--- config.mk ---
export PLATFORM = asap7
export DESIGN_NAME = pci_ddr_bridge
export DESIGN_NICKNAME = d
export VERILOG_FILES = /design/src/rtl/pci_ddr_pkg.sv /design/src/rtl/pci_ddr_lane.sv /design/src/rtl/pci_ddr_bridge.sv
export SDC_FILE = /design/constraint.sdc
export NUM_CORES = 1
export LEC_CHECK = 0
export BUFFER_PORTS_ARGS = -buffer_cell BUFx4_ASAP7_75t_R
export CORE_ASPECT_RATIO = 1.1
export CORE_MARGIN = 1
export CORE_UTILIZATION = 50
export CORNER = BC
export CTS_BUF_LIST = BUFx8_ASAP7_75t_R BUFx16f_ASAP7_75t_R
export DETAILED_ROUTE_END_ITERATION = 6
export GPL_TIMING_DRIVEN = 0
export PLACE_DENSITY = 0.88
export SLEW_MARGIN = 40
export SYNTH_ARGS = -nofsm -noshare
export SYNTH_HDL_FRONTEND = slang
export SYNTH_SLANG_ARGS = --single-unit
--- constraint.sdc ---
# times in ps, capacitances in fF
create_clock -name PCI_CLK -period 250 [get_ports PCI_CLK]
set_input_delay 50 -clock PCI_CLK [delete_from_list [all_inputs] [get_ports PCI_CLK]]
set_output_delay 50 -clock PCI_CLK [all_outputs]
set_load 3 [all_outputs]
--- src/rtl/pci_ddr_pkg.sv ---
// Shared types and helpers for the BAR1 to DDR bridge: FSM states, bus widths
// and the byte-lane mask mapping of a 32-bit access onto a 64-bit DDR word.
package pci_ddr_pkg;

  typedef enum logic [1:0] {IDLE, CMD, RDWAIT, DONE} state_e;

  localparam int DDR_DW = 64;
  localparam int WB_DW  = 32;

  // DDR mask is active-high "do not write"; the unselected half is fully masked.
  function automatic logic [7:0] lane_mask(input logic [3:0] sel, input logic half);
    return half ? {~sel, 4'hF} : {4'hF, ~sel};
  endfunction

endpackage

--- src/rtl/pci_ddr_lane.sv ---
// Combinational lane steering between a 32-bit bus word and a 64-bit DDR word:
// replicated write data, byte mask for the selected half, read half-select.
module pci_ddr_lane
  import pci_ddr_pkg::*;
(
  input  logic              half,
  input  logic [3:0]        sel,
  input  logic [WB_DW-1:0]  wdat,
  input  logic [DDR_DW-1:0] rdata,
  output logic [DDR_DW-1:0] wdata,
  output logic [7:0]        wmask,
  output logic [WB_DW-1:0]  rdat
);

  assign wdata = {wdat, wdat};
  assign wmask = lane_mask(sel, half);
  assign rdat  = half ? rdata[63:32] : rdata[31:0];

endmodule

--- src/rtl/pci_ddr_bridge.sv ---
// Single-beat BAR1 Wishbone target onto the 64-bit DDR user interface: retries
// until DDR init completes, one command outstanding, every DDR wait bounded.
module pci_ddr_bridge
  import pci_ddr_pkg::*;
#(
  parameter int ADDR_W      = 24,
  parameter int TIMEOUT_CYC = 255,
  parameter int DDR_AW      = 21
) (
  input  logic              PCI_CLK,
  input  logic              PCI_RSTn,
  input  logic              wb_cyc,
  input  logic              wb_stb,
  input  logic              wb_we,
  input  logic [ADDR_W-1:0] wb_adr,
  input  logic [3:0]        wb_sel,
  input  logic [31:0]       wb_dat_i,
  output logic [31:0]       wb_dat_o,
  output logic              wb_ack,
  output logic              wb_rty,
  output logic              wb_err,
  input  logic              init_done,
  output logic              ddr_cmd_valid,
  input  logic              ddr_cmd_ready,
  output logic              ddr_cmd_we,
  output logic [DDR_AW-1:0] ddr_addr,
  output logic [63:0]       ddr_wdata,
  output logic [7:0]        ddr_wmask,
  input  logic              ddr_rd_valid,
  input  logic [63:0]       ddr_rdata,
  output logic [7:0]        timeout_cnt
);

  localparam int TW = $clog2(TIMEOUT_CYC + 1);
  localparam logic [TW-1:0] TMO_LAST = TW'(TIMEOUT_CYC - 1);

  state_e            state_q, state_d;
  logic              ack_q, ack_d, rty_q, rty_d, err_q, err_d;
  logic              cmd_valid_q, cmd_valid_d, we_q, we_d, half_q, half_d;
  logic              drop_q, drop_d;
  logic [DDR_AW-1:0] addr_q, addr_d;
  logic [63:0]       wdata_q, wdata_d;
  logic [7:0]        wmask_q, wmask_d, tcnt_q, tcnt_d;
  logic [31:0]       dat_o_q, dat_o_d;
  logic [TW-1:0]     tmo_q, tmo_d;

  logic              lane_half;
  logic [63:0]       lane_wdata;
  logic [7:0]        lane_wmask;
  logic [31:0]       lane_rdat;
  logic              unused_adr;

  assign unused_adr = ^wb_adr[1:0];

  // Write lanes come from the live address; read lanes from the latched one.
  assign lane_half = (state_q == IDLE) ? wb_adr[2] : half_q;

  pci_ddr_lane u_lane (
    .half  (lane_half),
    .sel   (wb_sel),
    .wdat  (wb_dat_i),
    .rdata (ddr_rdata),
    .wdata (lane_wdata),
    .wmask (lane_wmask),
    .rdat  (lane_rdat)
  );

  always_comb begin
    state_d     = state_q;
    ack_d       = 1'b0;
    rty_d       = 1'b0;
    err_d       = 1'b0;
    cmd_valid_d = cmd_valid_q;
    we_d        = we_q;
    half_d      = half_q;
    drop_d      = drop_q;
    addr_d      = addr_q;
    wdata_d     = wdata_q;
    wmask_d     = wmask_q;
    dat_o_d     = dat_o_q;
    tmo_d       = tmo_q;
    tcnt_d      = tcnt_q;
    unique case (state_q)
      IDLE: begin
        // A master still holding stb in its termination cycle must not re-trigger.
        if (wb_cyc && wb_stb && !(ack_q || rty_q || err_q)) begin
          if (!init_done) begin
            rty_d = 1'b1;
          end else begin
            state_d     = CMD;
            cmd_valid_d = 1'b1;
            we_d        = wb_we;
            half_d      = wb_adr[2];
            addr_d      = wb_adr[DDR_AW+2:3];
            wdata_d     = lane_wdata;
            wmask_d     = lane_wmask;
            tmo_d       = '0;
            drop_d      = 1'b0;
          end
        end
      end
      CMD: begin
        drop_d = drop_q | ~wb_cyc;
        if (ddr_cmd_ready) begin
          cmd_valid_d = 1'b0;
          tmo_d       = '0;
          state_d     = we_q ? DONE : RDWAIT;
        end else if (tmo_q == TMO_LAST) begin
          cmd_valid_d = 1'b0;
          err_d       = 1'b1;
          tcnt_d      = (tcnt_q == 8'hFF) ? tcnt_q : tcnt_q + 8'd1;
          state_d     = IDLE;
        end else begin
          tmo_d = tmo_q + TW'(1);
        end
      end
      RDWAIT: begin
        drop_d = drop_q | ~wb_cyc;
        if (ddr_rd_valid) begin
          dat_o_d = lane_rdat;
          ack_d   = ~drop_q & wb_cyc;
          state_d = DONE;
        end else if (tmo_q == TMO_LAST) begin
          err_d   = 1'b1;
          tcnt_d  = (tcnt_q == 8'hFF) ? tcnt_q : tcnt_q + 8'd1;
          state_d = IDLE;
        end else begin
          tmo_d = tmo_q + TW'(1);
        end
      end
      DONE: begin
        // Reads acked on entry here; posted writes ack one cycle later.
        if (we_q) ack_d = ~drop_q & wb_cyc;
        state_d = IDLE;
      end
      default: state_d = IDLE;
    endcase
  end

  always_ff @(posedge PCI_CLK) begin
    if (!PCI_RSTn) begin
      state_q     <= IDLE;
      ack_q       <= 1'b0;
      rty_q       <= 1'b0;
      err_q       <= 1'b0;
      cmd_valid_q <= 1'b0;
      we_q        <= 1'b0;
      half_q      <= 1'b0;
      drop_q      <= 1'b0;
      addr_q      <= '0;
      wdata_q     <= '0;
      wmask_q     <= 8'hFF;
      dat_o_q     <= '0;
      tmo_q       <= '0;
      tcnt_q      <= '0;
    end else begin
      state_q     <= state_d;
      ack_q       <= ack_d;
      rty_q       <= rty_d;
      err_q       <= err_d;
      cmd_valid_q <= cmd_valid_d;
      we_q        <= we_d;
      half_q      <= half_d;
      drop_q      <= drop_d;
      addr_q      <= addr_d;
      wdata_q     <= wdata_d;
      wmask_q     <= wmask_d;
      dat_o_q     <= dat_o_d;
      tmo_q       <= tmo_d;
      tcnt_q      <= tcnt_d;
    end
  end

  assign wb_dat_o      = dat_o_q;
  assign wb_ack        = ack_q;
  assign wb_rty        = rty_q;
  assign wb_err        = err_q;
  assign ddr_cmd_valid = cmd_valid_q;
  assign ddr_cmd_we    = we_q;
  assign ddr_addr      = addr_q;
  assign ddr_wdata     = wdata_q;
  assign ddr_wmask     = wmask_q;
  assign timeout_cnt   = tcnt_q;

endmodule

==> impl_metrics.csv, run 1 <==
group,metric,value,unit
status,outcome,"finished clean",
yosys,synth_nets,814,
die,fp.dieW,14.2,µm
sta,period_needed,207,ps
cells_and_area,final_cell_count_no_fill,1077,
sta,holdWs,13.6,ps
drt,ant_nets,0,
power_and_ir_drop,powerDensity,18200,nW/µm²
cells_and_area,finalNetCount,1100,
yosys,synth_adder_area_share,0,
yosys,synthCells,682,
clocking,cts_buffer_depth,2,
sta,setup-tns-final,0,ps
clocking,htreeDepth,4,
global_routing,grt-ovfl-total,0,
sta,period_share,0.826,
die,die_area,218,µm²
min_path,hold_path_class,"input port to flop",
global_routing,gr-usage-all-layers,0.117,
sta,clock_skew,6.30,ps
global_routing,grt_pass1_vias,6784,
critical_path,cp_max_fo,6,
sta,drv_slew,0,
job,cap_violations,0,
critical_path,cp.required,302,ps
critical_path,worstPathCellList,"OR4x1 -> OR5x1 -> AO21x2 -> OR4x1 -> AND3x2",
clocking,cts_hold_buf,0,
clocking,clk_latency,59,ps
die,start_util,0.508,
yosys,synth-compound-area-share,0.294,
clocking,cts_setup_buffers,0,
die,core,160,µm²
yosys,synth_area,81.3,µm²
yosys,yosys_most_used_dff,"DFFHQNx1",
yosys,synthSimpleGateAreaFrac,0.144,
drt,routedWlPerCell,1.91,µm
place,place.gp.congestion,0.567,
drt,vias,6981,
cells_and_area,diodes,0,
critical_path,critPathMaxStageDelay,48,ps
place,place_area,111,µm²
power_and_ir_drop,ir_drop,7.23,mV
cells_and_area,syn2layout_area_growth,45.2,%
cells_and_area,utilization,0.738,
critical_path,cp-start-kind,"flop",
yosys,synth-async-reset-ratio,0,
yosys,avgSynthCellArea,0.119,µm²
sta,max_freq,4840,MHz
sta,rsz0062_at_grt,"no",
clocking,cts-root-buf,"BUFx8",
cells_and_area,drive_gt1_frac,0.510,
cells_and_area,final_area,118,µm²
yosys,synth_xor_xnor_area_share,0,
place,post-place-cells,1047,
drt,drt_pre_antenna_iters,4,
global_routing,grt_max_degree,17,
place,port_buffers,267,
drt,finalWirelength,2050,µm
drt,first_iter_violations,147,
yosys,synth.distinct_cells,26,
clocking,cts_buffers,17,
drt,viasPerCell,6.48,
critical_path,cp-end-kind,"flop",
clocking,cts_tree,"built",
clocking,cts_sinks,118,
critical_path,worst-setup-path-type,"flop to flop",
die,die_y,15.4,µm
sta,tightest_slew,51.1,ps
yosys,synth_comb_area_leader,"compound AO/OA/AOI/OAI gates",
power_and_ir_drop,power_leakage,83.1,nW
clocking,clk_pin_slew,9,ps
global_routing,grt_pass1_wl,3210,µm
critical_path,cp.arrival,258,ps
sta,slew_headroom,0.840,
yosys,ys_ff_latch,118,
die,io_pins,270,
cells_and_area,final.fill_count,820,
clocking,cts_resized,0,
critical_path,slowest_stage,"DFFHQNx1",
yosys,ys_warn_count,1,
sta,hold_viol,0,
place,dp_hpwl,1660,µm
sta,setup_viol,0,
drt,route.detailed.drc,0,
critical_path,crit_path_frequent_cell,"OR4x1",
yosys,seq_area_frac_synth,0.423,
die,rows,49,
-- routing by layer --
layer / vias to the layer above / track usage / wire (µm)
M2: 3497 / 0.231 / 683
M3: 494 / 0.225 / 938
M6: 0 / 0 / 0
M5: 0 / 0.0557 / 139
M7: - / 0 / 0
M1: 2845 / - / -
M4: 145 / 0.0631 / 291
-- through the flow --
stage,power (mW),setup WS (ps)
CTS,2.15,44.8
global placement,1.12,43.0
global route,2.19,38.4
detailed placement,1.12,43.8
finish,2.14,43.4
floorplan,0.974,55.4
-- cells in the mapped netlist, types with 5 or more instances --
cell,number,area [µm²]
INVx1,122,5.34
DFFHQNx1,118,34.4
AO21x1,107,9.36
OA211x2,99,11.5
BUFx2,78,5.69
NAND2x1,46,4.02
AND3x1,39,3.41
AND2x2,10,0.875
OR3x1,9,0.787
OAI21x1,8,0.933
NOR2x1,7,0.612
OR2x2,6,0.525
AO32x1,5,0.583
-- path summary, 6_finish.rpt --
| kind | startpoint | end | slack [ps] | cells after the start |
|---|---|---|---|---|
| min reg2reg | timeout_cnt[7] | timeout_cnt[7] | 41 | 1 |
| max reg2reg | tmo_q[4] | timeout_cnt[6] | 43 | 5 |
| min | wb_cyc | wb_rty | 14 | 2 |
| max | tmo_q[4] | timeout_cnt[6] | 43 | 5 |
-- critical path, delay by kind of cell (launching register included) --
kind / cells / cell delay (ps)
flops: 1 / 48
compound gates: 1 / 31
simple gates: 4 / 120
-- report_power, final --
part | switching [mW] | leakage, nW | internal, mW | total [mW]
clock network | 0.346 | 6.39 | 0.694 | 1.04
registers | 0.00740 | 19.1 | 0.747 | 0.755
logic | 0.145 | 57.6 | 0.204 | 0.350
-- layout by cell type (no fill, tap or decap) --
cell / count
AOI221x1: 1
OR5x1: 1
AO32x1: 5
NOR2x1: 7
AND5x1: 2
AOI21x1: 2
AND4x1: 4
NAND2x1: 46
AO21x2: 1
OR2x4: 1
AND2x2: 10
AO22x1: 4
INVx3: 5
OAI21x1: 8
AO21x1: 107
BUFx4: 267
BUFx16f: 17
OR2x2: 6
AND3x2: 2
OR3x1: 9
BUFx2: 78
INVx1: 123
BUFx8: 3
AND3x1: 39
OA211x2: 99
INVx2: 4
DFFHQNx1: 118
OA21x2: 2
OR4x1: 4
BUFx3: 3
AO211x2: 1
-- registers in the layout, indices dropped and copies added (netlist names), 2 cells and up --
| name | cells |
|---|---|
| timeout_cnt | 8 |
| ddr_wmask | 8 |
| ddr_addr | 21 |
| ddr_wdata | 32 |
| state_q | 2 |
| tmo_q | 8 |
| wb_dat_o | 32 |
-- final cells by class --
cell class / instances / area, µm² / share of cell area
clock inverter: 10 / 0.642 / 0.00543
clock buffer: 20 / 5.98 / 0.0506
tap: 98 / 2.86 / 0.0242
multi-input combinational: 361 / 35.6 / 0.302
inverter: 122 / 5.34 / 0.0452
timing repair buffer: 267 / 27.3 / 0.231
buffer: 81 / 5.95 / 0.0504
sequential: 118 / 34.4 / 0.291
-- cell families (layout without fill, tap and decap cells) --
group | after synthesis | in the layout
DFF | 118 | 118
AOI/OAI and AO/OA | 230 | 230
and+or+nand+nor | 131 | 131
buffers and inverters | 203 | 500
No activity file was read; power rests on OpenSTA's default activity.
==> inputs of run 2 (changes only) <==
--- a/config.mk
+++ b/config.mk
@@ -5,15 +5,16 @@
 export SDC_FILE = /design/constraint.sdc
 export NUM_CORES = 1
 export LEC_CHECK = 0
+export ABC_AREA = 1
 export BUFFER_PORTS_ARGS = -buffer_cell BUFx4_ASAP7_75t_R
 export CORE_ASPECT_RATIO = 1.1
 export CORE_MARGIN = 1
-export CORE_UTILIZATION = 50
+export CORE_UTILIZATION = 46
 export CORNER = BC
 export CTS_BUF_LIST = BUFx8_ASAP7_75t_R BUFx16f_ASAP7_75t_R
 export DETAILED_ROUTE_END_ITERATION = 6
 export GPL_TIMING_DRIVEN = 0
-export PLACE_DENSITY = 0.88
+export PLACE_DENSITY = 0.84
 export SLEW_MARGIN = 40
 export SYNTH_ARGS = -nofsm -noshare
 export SYNTH_HDL_FRONTEND = slang
==> constraint.sdc (replaced) <==
# times in ps, capacitances in fF
create_clock -name PCI_CLK -period 190 [get_ports PCI_CLK]
set_input_delay 38 -clock PCI_CLK [delete_from_list [all_inputs] [get_ports PCI_CLK]]
set_output_delay 38 -clock PCI_CLK [all_outputs]
set_load 3 [all_outputs]
==> run 2 against run 1 <==
Final cell count increased by 4.8%. Design area increased by 7.4%. Synthesized cell count increased by 4.8%. Combinational power increased by 74%. Global-route usage decreased by 0.75 points. Critical path depth decreased by 3. Sequential power increased by 35%. Register-to-register slack got worse by 38 ps. Largest cell class unchanged. Highest routed layer unchanged.
==> impl_metrics.csv, run 2 <==
group,metric,value,unit
global_routing,grt_pass1_vias,6781,
die,die_y,16.4,µm
critical_path,critPathMaxStageDelay,49,ps
place,port_buffers,266,
critical_path,reg2reg_slack,6,ps
sta,drv_slew,0,
die,core,187,µm²
clocking,cts-root-buf,"BUFx8",
die,die_area,248,µm²
yosys,yosys_most_used_dff,"DFFHQNx1",
min_path,whs_endpoint,"ddr_wmask[1]",
critical_path,crit_family,"flip-flops",
critical_path,cp-start-kind,"flop",
sta,holdWs,2.24,ps
clocking,clk_latency,59,ps
cells_and_area,syn2layout_area_growth,45.7,%
yosys,avgSynthCellArea,0.122,µm²
yosys,ys_top_cells_by_count,"176 x OA21x2, 128 x INVx1, 118 x DFFHQNx1, 54 x BUFx2, 43 x AO21x1",
place,place.gp.congestion,0.584,
die,io_pins,270,
yosys,seq_area_frac_synth,0.395,
global_routing,grt_max_degree,17,
critical_path,cp.depth,2,
critical_path,path_buf_inv,2,
yosys,synth_area_leaders,"DFFHQNx1 40%, OA21x2 21%, INVx1 6.4%",
yosys,yosys.area.top_type,"DFFHQNx1",
drt,drt_pre_antenna_iters,3,
power_and_ir_drop,ir_drop,10.3,mV
critical_path,r2r_start,"state_q[1]",
yosys,synthCells,715,
cells_and_area,layout_common_cells,"266 x BUFx4, 176 x OA21x2, 123 x INVx1",
clocking,htreeDepth,4,
clocking,cts_hold_buf,0,
cells_and_area,utilization,0.678,
critical_path,cp_max_fo,4,
job,cap_violations,0,
critical_path,worstPathCellList,"INVx1 -> BUFx4",
sta,period_share,0.973,
clocking,cts_sinks,118,
drt,viasPerCell,6.27,
yosys,yosys.area.top_type_share,0.395,
cells_and_area,drive_gt1_frac,0.608,
critical_path,rr_worst_depth,6,
cells_and_area,final_cell_count_no_fill,1129,
yosys,synth_area,87.0,µm²
cells_and_area,layout_commonest_cell,"BUFx4",
power_and_ir_drop,powerDensity,25900,nW/µm²
die,fp.dieW,15.1,µm
drt,finalWirelength,2240,µm
sta,tightest_slew,89.5,ps
sta,rsz0062_at_grt,"yes",
sta,period_needed,185,ps
place,dp_hpwl,1760,µm
yosys,synth.distinct_cells,27,
clocking,cts_tree,"built",
power_and_ir_drop,power_leakage,92.7,nW
critical_path,cp-end-kind,"output port",
yosys,synth_nets,847,
status,outcome,"finished clean",
sta,setup_viol,0,
cells_and_area,diodes,0,
cells_and_area,finalNetCount,1142,
die,rows,53,
critical_path,cp.required,152,ps
critical_path,worst-setup-path-type,"flop to output port",
min_path,hold_path_class,"input port to flop",
clocking,cts_buffers,17,
sta,setup-tns-final,0,ps
global_routing,gr-usage-all-layers,0.109,
yosys,synth-async-reset-ratio,0,
drt,routedWlPerCell,1.98,µm
drt,first_iter_violations,67,
yosys,ys_ff_latch,118,
global_routing,grt-ovfl-total,0,
sta,hold_viol,0,
min_path,whs_path_depth,3,
critical_path,regToRegEndpoint,"wb_dat_o[13]",
clocking,clk_pin_slew,10,ps
drt,ant_nets,0,
sta,slew_headroom,0.720,
global_routing,grt_pass1_wl,3390,µm
critical_path,cp.arrival,147,ps
die,start_util,0.465,
drt,vias,7075,
critical_path,slowest_stage,"DFFHQNx2",
drt,route.detailed.drc,0,
min_path,min_from,"wb_sel[1]",
sta,max_freq,5410,MHz
clocking,cts_buffer_depth,2,
yosys,yosysMostFrequentCell,"OA21x2",
sta,clock_skew,5.72,ps
yosys,ys_warn_count,1,
place,post-place-cells,1087,
## run 2: cell count changes after synthesis, moves of 19 or more
cell	before	now
AND3x1	39	3
OA21x2	2	176
NOR2x1	7	29
OA211x2	99	2
BUFx2	78	54
AND2x2	10	35
AOI21x1	2	21
AO21x1	107	43
## run 2: worst max-delay path by stage
| stage | from | end |
|---|---|---|
| 6_report | timeout_cnt[4] | timeout_cnt[4] |
| 5_1_grt | wb_ack | ddr_wdata[31] |
| 4_1_cts | state_q[0] | tmo_q[0] |
| 3_5_place_dp | wb_stb | ddr_addr[19] |
| 3_3_place_gp | wb_stb | ddr_addr[19] |
| 2_1_floorplan | state_q[1] | wb_dat_o[11] |
## run 2: timing repair
action                     CTS  global route
hold endpoints to repair     0             0
setup buffers                5             5
cloned                       0             0
pin swaps                    0             1
resized for setup            5            15
setup endpoints to repair   51           106
## run 2: area by class of cell
type                            count  area, µm²
Timing Repair Buffer              276       28.2
Tap cell                          106       3.09
Multi-Input combinational cell    395       41.1
Clock inverter                      8      0.729
Buffer                             71       5.86
Fill cell                         935       60.2
Sequential cell                   118       34.5
Clock buffer                       24       7.41
Inverter                          131       5.93
## run 2: metrics by stage
stage	worst slack [ps]	total power [mW]	instance area, µm²
floorplan	5.36	1.41	87.0
global placement	-10.7	1.64	117
detailed placement	-11.8	1.64	117
CTS	0.745	3.29	126
global route	-2.13	3.36	127
finish	5.08	3.28	127
## run 2: cell families (layout without fill, tap and decap cells)
group | after synthesis | after routing | synth area share
compound gates | 262 | 262 | 0.309
buf+inv | 202 | 510 | 0.132
simple gates | 122 | 122 | 0.143
flops | 118 | 118 | 0.395
xor+xnor | 11 | 11 | 0.0203
## run 2: metal layers
layer  track usage  wire length (µm)
M5          0.0540               175
M7               0                 0
M6               0                 0
M3           0.208               997
M2           0.226               805
M4          0.0506               260
## run 2: tightest hold or removal path: stages
cell and delay (ps):
BUFx4 15, AO21x1 13, NAND3x1 6
## run 2: report_power, final
part,switching [mW],internal (mW),total [mW]
Sequential,0.0142,1.01,1.02
Clock,0.519,1.13,1.65
Combinational,0.271,0.339,0.610
